[src/rtl/irrigation_mode_encoder.sv]
// Irrigation control FSM: debounces the raw humidity, tank and enable inputs and drives the
// 2-bit display mode code, the sprinkler/drip valves and the minimum-hold indicator.
module irrigation_mode_encoder #(
  parameter int unsigned DEBOUNCE_CYCLES = 4,
  parameter int unsigned MIN_ON_CYCLES   = 16,
  parameter int unsigned CNT_W           = 8
) (
  input  logic       clk,
  input  logic       rst,
  input  logic [1:0] humidity,
  input  logic       tank_ok,
  input  logic       enable,
  output logic       bit0,
  output logic       bit1,
  output logic       sprinkler_on,
  output logic       drip_on,
  output logic       hold_active
);

  typedef enum logic [1:0] {
    StIdle      = 2'b00,
    StSprinkler = 2'b01,
    StDrip      = 2'b10,
    StBlocked   = 2'b11
  } state_e;

  localparam logic [CNT_W-1:0] DebCnt   = CNT_W'(DEBOUNCE_CYCLES);
  localparam logic [CNT_W-1:0] HoldLoad = CNT_W'(MIN_ON_CYCLES - 1);

  logic [1:0]       hum_raw_q, hum_filt_q, hum_filt_d;
  logic             tank_raw_q, tank_filt_q, tank_filt_d;
  logic             en_raw_q, en_filt_q, en_filt_d;
  logic [CNT_W-1:0] hum_cnt_q, hum_cnt_d, hum_run;
  logic [CNT_W-1:0] tank_cnt_q, tank_cnt_d, tank_run;
  logic [CNT_W-1:0] en_cnt_q, en_cnt_d, en_run;
  logic [CNT_W-1:0] hold_q, hold_d;
  state_e           state_q, state_d, target;

  // Length of the current run of identical raw samples that differ from the filtered value,
  // including this edge; a raw change restarts the run at this sample.
  function automatic logic [CNT_W-1:0] run_len(input logic differ, input logic same,
                                               input logic [CNT_W-1:0] cnt);
    if (!differ) return '0;
    else if (same) return cnt + 1'b1;
    else return CNT_W'(1);
  endfunction

  always_comb begin
    hum_run     = run_len(humidity != hum_filt_q, humidity == hum_raw_q, hum_cnt_q);
    hum_filt_d  = (hum_run == DebCnt) ? humidity : hum_filt_q;
    hum_cnt_d   = (hum_run == DebCnt) ? '0 : hum_run;
    tank_run    = run_len(tank_ok != tank_filt_q, tank_ok == tank_raw_q, tank_cnt_q);
    tank_filt_d = (tank_run == DebCnt) ? tank_ok : tank_filt_q;
    tank_cnt_d  = (tank_run == DebCnt) ? '0 : tank_run;
    en_run      = run_len(enable != en_filt_q, enable == en_raw_q, en_cnt_q);
    en_filt_d   = (en_run == DebCnt) ? enable : en_filt_q;
    en_cnt_d    = (en_run == DebCnt) ? '0 : en_run;
  end

  always_comb begin
    if (!en_filt_q || !tank_filt_q) target = StBlocked;
    else if (hum_filt_q == 2'b00)   target = StIdle;
    else if (hum_filt_q == 2'b01)   target = StDrip;
    else                            target = StSprinkler;

    state_d = state_q;
    case (state_q)
      StIdle, StBlocked: state_d = target;
      default: begin
        // Safety exit ignores the hold; any other change waits for it to expire.
        if (target == StBlocked) state_d = StBlocked;
        else if (target != state_q && hold_q == '0) state_d = target;
      end
    endcase

    if (state_d == StSprinkler || state_d == StDrip) begin
      if (state_d != state_q) hold_d = HoldLoad;
      else if (hold_q != '0)  hold_d = hold_q - 1'b1;
      else                    hold_d = '0;
    end else begin
      hold_d = '0;
    end
  end

  always_ff @(posedge clk) begin
    if (rst) begin
      hum_raw_q    <= '0;
      hum_filt_q   <= '0;
      hum_cnt_q    <= '0;
      tank_raw_q   <= 1'b0;
      tank_filt_q  <= 1'b0;
      tank_cnt_q   <= '0;
      en_raw_q     <= 1'b0;
      en_filt_q    <= 1'b0;
      en_cnt_q     <= '0;
      state_q      <= StIdle;
      hold_q       <= '0;
      bit0         <= 1'b0;
      bit1         <= 1'b0;
      sprinkler_on <= 1'b0;
      drip_on      <= 1'b0;
      hold_active  <= 1'b0;
    end else begin
      hum_raw_q    <= humidity;
      hum_filt_q   <= hum_filt_d;
      hum_cnt_q    <= hum_cnt_d;
      tank_raw_q   <= tank_ok;
      tank_filt_q  <= tank_filt_d;
      tank_cnt_q   <= tank_cnt_d;
      en_raw_q     <= enable;
      en_filt_q    <= en_filt_d;
      en_cnt_q     <= en_cnt_d;
      state_q      <= state_d;
      hold_q       <= hold_d;
      bit0         <= state_d[0];
      bit1         <= state_d[1];
      sprinkler_on <= (state_d == StSprinkler);
      drip_on      <= (state_d == StDrip);
      hold_active  <= (hold_d != '0);
    end
  end

endmodule

[config.mk]
export PLATFORM = asap7
export DESIGN_NAME = irrigation_mode_encoder
export DESIGN_NICKNAME = d
export VERILOG_FILES = /design/src/rtl/irrigation_mode_encoder.sv
export SDC_FILE = /design/constraint.sdc
export NUM_CORES = 1
export LEC_CHECK = 0
export BUFFER_PORTS_ARGS = -buffer_cell BUFx2_ASAP7_75t_R
export CAP_MARGIN = 20
export CORE_MARGIN = 3
export CORE_UTILIZATION = 35
export CORNER = TC
export DETAILED_ROUTE_END_ITERATION = 8
export PLACE_DENSITY = 0.54
export SYNTH_ARGS = -nofsm -noshare
export SYNTH_HDL_FRONTEND = slang
export SYNTH_SLANG_ARGS = --single-unit
[constraint.sdc]
# times in ps, capacitances in fF
create_clock -name clk -period 750 [get_ports clk]
set_input_delay 37.5 -clock clk [delete_from_list [all_inputs] [get_ports clk]]
set_output_delay 37.5 -clock clk [all_outputs]
set_load 5 [all_outputs]
==> impl_metrics.ini, run 1 <==
[run_status]
status = complete, no violations

[sta]
finClkSkew_ps = 7.726
grt_setup_unrepaired = no
relSlewSlack_pct = 71.69
setup_viol = 0
tightest_slew_ps = 90.59
tns_ps = 0
max_freq_mhz = 3370
hold_viol = 0
finalCriticalPeriod_ps = 296.7
slew_violations = 0
period_share_pct = 39.56

[synth]
synth-simple-area-share_pct = 31.95
synth_nets = 265
synth_comb_area_leader = simple AND/OR/NAND/NOR gates
syn_inst = 259
synth_common_cells = DFFHQNx1, NOR2x1, OA21x2, AND3x1, INVx1
synth_top_area_share_pct = 37.83
synth-seq-area-share_pct = 37.83
yosys-top-cells-area = DFFHQNx1, NOR2x1, OA21x2, XNOR2x2, OA211x2
yosysWarnings = 1
synth_seq_cells = 45
synth-compound-area-share_pct = 16.94
yosysTopAreaCell = DFFHQNx1
synth_fa_ha_area_share_pct = 0
yosys.area_share.xor_xnor_pct = 8.785
syn_area_per_cell_um2 = 0.1339
ys.flop_type = DFFHQNx1
synth.distinct_cells = 31
async_flop_share_pct = 0
synth.most_common_cell = DFFHQNx1
synth.cell_area_um2 = 34.69

[die]
io-pin-count = 11
die_area_um2 = 254.6
die_h_um = 15.96
start_util_pct = 37.14
rows = 35
die_w_um = 15.96
core_um2 = 93.38

[hold_path]
hold_path_depth = 3
whs_endpoint = state_q[0]
hp-class = input pin to register
min_from = rst

[setup_path]
worst-r2r-setup-slack_ps = 453
ff2ff_path_depth = 5
required_ps = 817
end_kind = register
cp-start-kind = register
arrival_ps = 364
cp_max_fo = 8
r2r_start = en_cnt_q[0]
critical_path_class = register to register
rr_endpoint = en_cnt_q[0]

[drt]
firstDrtPassIters = 4
drc = 0
vias_per_cell = 6.321
vias = 2168
routed_wl_um = 524
ant_nets = 0
detail_route.wl_per_cell_um = 1.528
drtIter0Drc = 25

[clock_network]
clock_sinks = 45
htreeDepth = 2
clockRootBuffer = BUFx2
cts_tree = built
cts_buffers = 5
clk_pin_slew_ps = 51
clkLatencyLatePin_ps = 59
cts_max_path_buffers = 2

[job]
drv_cap = 0

[placement]
place_hpwl_um = 383.4
dp.cells = 330
finalWeightedCongestion = 0.4959
io_buffer_count = 10

[grt]
overflow = 0
grt_pass1_vias = 1994
grtUsageTotal_pct = 2.526
grt_pass1_wl_um = 866
grt_max_degree = 17

[layout]
register_area_um2 = 13.12
layoutNonFillerInstCount = 343
drive_gt1_share_pct = 36.26
multi_input_area_um2 = 20.00
insertedDiodeCount = 0
fill_cells = 468
nets = 278
area_delta_synth_final_pct = 9.541

[power]
p_leak_nw = 34.65
ir_drop_mv = 1.292
power_density_nw_per_um2 = 3430
[area by class of cell]
class,count,area share [%]
tap,70,5.372
multi-input combinational,189,52.65
clock inverter,2,0.6140
timing repair buffer,15,2.878
sequential,45,34.54
clock buffer,6,2.111
inverter,16,1.842
[report_power, final]
part	switching [mW]	total, mW	leakage [nW]	internal, mW
clock	0.0272	0.0492	1.36	0.0220
combinational	0.00423	0.00877	23.4	0.00452
sequential	0.00141	0.0723	9.92	0.0709
total	0.0328	0.130	34.6	0.0974
[how the worst max path moves through the flow]
stage               slack (ps)          start       endpoint  cells past startpoint
floorplan                  468    en_cnt_q[0]    en_cnt_q[0]                      6
global placement           457    en_cnt_q[0]    en_cnt_q[0]                      5
detailed placement         454    en_cnt_q[0]    en_cnt_q[0]                      5
CTS                        454  hum_filt_q[1]   hum_cnt_q[1]                      5
global route               443  tank_cnt_q[0]  tank_cnt_q[7]                      5
finish                     453    en_cnt_q[0]    en_cnt_q[0]                      5
[per-layer routing]
layer | GRT usage (%) | share of wire [%] | wire length [um] | up-vias
M7 | 0 | 0 | 0 | -
M1 | - | - | - | 941
M4 | 0.9700 | 4.8 | 25 | 8
M5 | 0.9534 | 3.1 | 16 | 0
M2 | 6.154 | 48 | 254 | 1163
M3 | 4.292 | 44 | 228 | 56
M6 | 0 | 0 | 0 | 0
[critical path: stages, from the launching register on]
cell and delay (ps):
DFFHQNx1 80, OR5x1 68, OR3x1 44, OA21x2 34, OA31x2 35, OA211x2 43
[per-stage QoR]
| step | setup slack (ps) | util (%) | hold slack (ps) | instance area [um2] | power (mW) |
|---|---|---|---|---|---|
| 3_5_place_dp | 454.1 | 39.19 | 68.06 | 36.60 | 0.08393 |
| 3_3_place_gp | 457.2 | 39.19 | 67.50 | 36.60 | 0.08400 |
| 6_report | 453.3 | 40.69 | 13.93 | 38.00 | 0.1303 |
| 2_1_floorplan | 468.3 | - | 44.52 | 34.69 | 0.08282 |
| 5_1_grt | 443.3 | 40.69 | 11.80 | 38.00 | 0.1340 |
| 4_1_cts | 453.7 | 40.69 | 12.27 | 38.00 | 0.1314 |
[state kept, by name (all words and copies together), names as in the netlist, 2 cells and up]
name / count
hum_raw_q: 2
hum_filt_q: 2
en_cnt_q: 8
hold_q: 8
tank_cnt_q: 8
hum_cnt_q: 8
[placed cells by master, fill, tap and decap left out, types with 2 or more instances in the layout]
cell	n
NOR3x1	3
INVx1	16
AND2x2	12
NOR2x1	24
AO21x1	7
AND4x1	12
OR4x1	5
INVx6	2
XOR2x2	7
OR2x2	4
OAI21x1	5
AOI21x1	4
AND5x1	3
OR5x1	4
OR3x1	14
OA21x2	19
XNOR2x2	12
DFFHQNx1	45
AND3x2	3
NAND2x1	14
OA211x2	14
AND3x1	16
BUFx2	20
[cell families after synthesis]
family / Yosys count
buffers and inverters: 25
and+or+nand+nor: 117
xor gates and xnor gates: 19
DFF: 45
AOI/OAI and AO/OA: 53
[repair_timing]
| action | CTS | global route |
|---|---|---|
| gates resized for setup | 0 | 0 |
| hold buffers | 5 | 0 |
| setup buffers | 0 | 0 |
| endpoints found under the setup margin | 0 | 0 |
| hold endpoints to repair | 5 | 0 |
No activity file was read; power rests on OpenSTA's default activity.
==> run 2, diff against run 1 <==
==> constraint.sdc (replaced) <==
# times in ps, capacitances in fF
create_clock -name clk -period 275 [get_ports clk]
set_input_delay 13.75 -clock clk [delete_from_list [all_inputs] [get_ports clk]]
set_output_delay 13.75 -clock clk [all_outputs]
set_load 5 [all_outputs]
==> run 2 against run 1 <==
Against the previous run: first-iteration DRC count increased by 56%; largest cell class unchanged; clock skew is 2.0 ps lower; die area unchanged; critical endpoint unchanged; clock power increased by 120%; register-to-register slack got worse by 440 ps; worst setup slack worse by 440 ps.
==> impl_metrics.ini, run 2 (synthesis gave the netlist of run 1 again) <==
[layout]
insertedDiodeCount = 0
fill_cells = 483
drive_gt1_share_pct = 43.09
design_area_um2 = 40.47
area_delta_synth_final_pct = 16.69
final_common_cell = DFFHQNx1
final_cell_mix = DFFHQNx1, BUFx2, BUFx3, NOR2x1, OA21x2
nets = 309

[clock_network]
clock_sinks = 45
clk_pin_slew_ps = 42
cts_tree = built
htreeDepth = 2
clkLatencyLatePin_ps = 57
cts_buffers = 5
clockRootBuffer = BUFx2
cts_max_path_buffers = 2

[sta]
tns_ps = 0
relSlewSlack_pct = 79.18
max_freq_mhz = 3792
setup_viol = 0
slew_violations = 0
finClkSkew_ps = 5.720
finalCriticalPeriod_ps = 263.7
hold_viol = 0
tightest_slew_ps = 66.61
grt_setup_unrepaired = no
period_share_pct = 95.89

[power]
combPwrFrac_pct = 8.6
intPower_mw = 0.2554
ir_drop_mv = 1.927
seq_power_share_pct = 58.6
power_density_nw_per_um2 = 8258
pwr-share-clk_pct = 32.8
p_leak_nw = 39.65
swShare_pct = 23.57
switchingPower_mw = 0.07877

[setup_path]
required_ps = 335
end_kind = register
critical_path_class = register to register
cp_max_fo = 8
arrival_ps = 324
cp-start-kind = register

[die]
rows = 35
die_h_um = 15.96
core_um2 = 93.38
start_util_pct = 37.14
die_w_um = 15.96
io-pin-count = 11
die_area_um2 = 254.6

[grt]
m4_usage_pct = 1.017
use_m2_pct = 6.480
grt_pass1_vias = 2183
overflow = 0
grt_pass1_wl_um = 927
grtUsageTotal_pct = 2.705
grt-busiest-layer = M2
m3_usage_pct = 4.790
grt_max_degree = 14

[placement]
finalWeightedCongestion = 0.4927
post_dp_cell_area_um2 = 38.70
io_buffer_count = 10
place_hpwl_um = 419.7

[drt]
vias_per_cell = 6.152
drc = 0
drtIter0Drc = 39
firstDrtPassIters = 2
routed_wl_um = 552
detail_route.wl_per_cell_um = 1.476
vias = 2301
ant_nets = 0

[run_status]
status = complete, no violations

[hold_path]
hp-class = input pin to register

[job]
drv_cap = 0
[run 2: changes by cell type in the layout (fill, tap and decap cells not counted), moves of 2 or more]
cell    change
BUFx3      +25
BUFx4f      +2
BUFx2       +5
INVx6       -2
[run 2: power groups by stage]
stage | clock network (mW) | registers (mW) | logic (mW)
finish | 0.109 | 0.196 | 0.0288
detailed placement | 0 | 0.205 | 0.0261
global placement | 0 | 0.205 | 0.0263
CTS | 0.113 | 0.196 | 0.0287
floorplan | 0 | 0.205 | 0.0211
global route | 0.118 | 0.196 | 0.0305
[run 2: critical path, stage by stage (launching register included)]
cell	delay, ps
DFFHQNx1	67
OR5x1	56
OR3x1	36
OA21x2	30
OA31x2	35
OA211x2	43
[run 2: cell type report]
type	instances	area, um2	area share [%]
clock buffers	8	0.8019	1.981
flip-flops and latches	45	13.14	32.46
inverters	16	0.6998	1.729
repair buffers	46	3.791	9.366
multi-input cells	189	20.00	49.42
well taps	70	2.041	5.043
[run 2: repair_timing]
action / 4_1_cts / 5_1_grt
hold buffers: 10 / 0
endpoints found under the hold margin: 11 / 0
setup buffers: 0 / 2
gates resized for setup: 0 / 1
endpoints found under the setup margin: 0 / 1
[run 2: worst paths after layout]
path	endpoint	start	slack, ps	depth (start not counted)
setup reg to reg	en_cnt_q[0]	en_cnt_q[1]	11	5
hold reg to reg	tank_cnt_q[3]	tank_cnt_q[3]	67	2
setup / recovery	en_cnt_q[0]	en_cnt_q[1]	11	5
hold / removal	hum_filt_q[0]	rst	10	4
[run 2: routing by layer]
metal,part of all wire (%),routed length [um]
M4,5.8,32
M2,46,256
M3,45,246
M5,2.9,16
M7,0,0
M6,0,0
[run 2: through the flow]
stage | utilization (%) | cells | hold WS (ps) | worst slack [ps] | total power, mW
6_report | 43.34 | 374 | 9.995 | 11.30 | 0.3343
5_1_grt | 43.34 | 374 | 9.089 | 3.889 | 0.3449
4_1_cts | 43.08 | 372 | 8.240 | 10.22 | 0.3374
3_5_place_dp | 41.44 | 354 | 44.60 | 12.46 | 0.2309
3_3_place_gp | 41.44 | 354 | 44.04 | 11.95 | 0.2310
2_1_floorplan | - | 259 | 20.77 | -6.656 | 0.2258
==> run 3, diff against run 2 <==
--- a/config.mk
+++ b/config.mk
@@ -7,11 +7,14 @@
 export LEC_CHECK = 0
 export BUFFER_PORTS_ARGS = -buffer_cell BUFx2_ASAP7_75t_R
 export CAP_MARGIN = 20
+export CELL_PAD_IN_SITES_DETAIL_PLACEMENT = 1
+export CELL_PAD_IN_SITES_GLOBAL_PLACEMENT = 2
 export CORE_MARGIN = 3
 export CORE_UTILIZATION = 35
 export CORNER = TC
+export CTS_BUF_LIST = BUFx2_ASAP7_75t_R BUFx4_ASAP7_75t_R BUFx8_ASAP7_75t_R
 export DETAILED_ROUTE_END_ITERATION = 8
-export PLACE_DENSITY = 0.54
+export PLACE_DENSITY = 0.72
 export SYNTH_ARGS = -nofsm -noshare
 export SYNTH_HDL_FRONTEND = slang
 export SYNTH_SLANG_ARGS = --single-unit
==> run 3 against run 2 <==
Against the previous run: clock skew fell by 0.41 ps; count of clock-buffer cells in the layout fell by 2; critical path type unchanged; sequential power barely moved; first-iteration DRC count rose by 31%; power fell by 2.7%; largest cell class unchanged; critical endpoint is now hum_cnt_q[3]; sequential share of layout area fell by 0.18 points; die area did not move; worst setup slack got worse by 0.68 ps; routed wire length rose by 11%.
==> impl_metrics.ini, run 3 (synthesis gave the netlist of run 1 again) <==
[clock_network]
cts_buffers = 5
cts_tree = built
clk_pin_slew_ps = 43
clockRootBuffer = BUFx2
clock_sinks = 45
cts_resized = 0
cts_max_path_buffers = 2
htreeDepth = 2
clkLatencyLatePin_ps = 57

[layout]
insertedDiodeCount = 0
drive_gt1_share_pct = 43.51
final_cell_mix = DFFHQNx1, BUFx3, BUFx2, NOR2x1, OA21x2
layoutNonFillerInstCount = 378
nets = 313
area_delta_synth_final_pct = 17.19
final_common_cell = DFFHQNx1

[setup_path]
cp_max_fo = 5
cp-start-kind = register
worst-r2r-setup-slack_ps = 11
arrival_ps = 308
crit_chain = OR4x1 > AND5x1 > OA211x2 > OR3x1 > NOR2x1
crit_slowest_cell = DFFHQNx1
critical_path_class = register to register
required_ps = 318
critPathMaxStageDelay_ps = 74
end_kind = register

[hold_path]
hp-class = input pin to register

[job]
drv_cap = 0

[sta]
relSlewSlack_pct = 76.57
tns_ps = 0
slew_violations = 0
tightest_slew_ps = 74.99
max_freq_mhz = 3782
setup_viol = 0
hold_viol = 0
period_share_pct = 96.14
finalCriticalPeriod_ps = 264.4
fin_ws_ps = 10.62
finClkSkew_ps = 5.312
grt_setup_unrepaired = no

[drt]
drc = 0
routed_wl_um = 615
vias_per_cell = 6.294
ant_nets = 0
drtIter0Drc = 51
firstDrtPassIters = 4
vias = 2379
detail_route.wl_per_cell_um = 1.627

[grt]
grtUsageTotal_pct = 3.019
grt_pass1_vias = 2264
grt_pass1_wl_um = 1009
overflow = 0
grt_max_degree = 15

[power]
pwr-share-clk_pct = 30.9
intPower_mw = 0.2424
swShare_pct = 25.41
combPwrFrac_pct = 8.8
power_density_nw_per_um2 = 7997
ir_drop_mv = 1.744
switchingPower_mw = 0.08261
p_leak_nw = 40.17
seq_power_share_pct = 60.4

[die]
start_util_pct = 37.14
die_area_um2 = 254.6
die_h_um = 15.96
core_um2 = 93.38
io-pin-count = 11
rows = 35
die_w_um = 15.96

[placement]
finalWeightedCongestion = 0.5355
place_hpwl_um = 470.4
dp.cells = 359
place_ws_ps = 7.231
io_buffer_count = 10

[run_status]
status = complete, no violations
run 3: changes by cell type in the layout (fill, tap and decap cells not counted), sizes merged:
| cell | previous run | this run |
|---|---|---|
| INV | 16 | 18 |
| BUF | 54 | 56 |
run 3: power groups by stage:
stage	Clock (mW)	Combinational, mW	Sequential, mW
finish	0.100	0.0285	0.196
global route	0.109	0.0302	0.196
CTS	0.103	0.0289	0.196
detailed placement	0	0.0263	0.205
global placement	0	0.0263	0.205
floorplan	0	0.0211	0.205
run 3: layer usage:
metal	routed length [um]	vias up	global-route usage, %
M1	-	1011	-
M2	282	1293	6.955
M3	283	59	5.715
M4	30	16	1.111
M5	18	0	0.8581
M6	0	0	0
M7	0	-	0
run 3: area by class of cell:
type / count / area [um2]
clock inverters: 2 / 0.1604
multi-input cells: 189 / 20.00
well taps: 70 / 2.041
clock buffers: 6 / 0.5395
repair buffers: 50 / 4.082
inverters: 16 / 0.6998
fillers: 608 / 52.74
flip-flops and latches: 45 / 13.12
run 3: through the flow:
step	util [%]	hold WS (ps)	power, mW	area, um2
2_1_floorplan	-	20.77	0.2258	34.69
3_3_place_gp	41.90	46.67	0.2314	39.13
3_5_place_dp	41.90	46.63	0.2314	39.13
4_1_cts	43.43	7.027	0.3282	40.56
5_1_grt	43.53	9.163	0.3353	40.65
6_report	43.53	8.830	0.3251	40.65
run 3: worst max-delay path: cells and delay by family, from the launching register on:
family           cells  cell delay [ps]
AND/OR/NAND/NOR      4              141
AO/OA/AOI/OAI        1               33
flip-flops           1               74
run 3: final timing paths:
kind,from,end,cells after the start
max reg2reg,hum_cnt_q[1],hum_cnt_q[3],5
min,rst,hum_filt_q[0],4
min reg2reg,hold_q[7],hold_q[7],2
max,hum_cnt_q[1],hum_cnt_q[3],5
run 3: timing repair:
action                                  in CTS  in global routing
hold buffers                                10                  0
endpoints found under the setup margin       0                  1
hold endpoints to repair                     8                  0
setup buffers                                0                  1
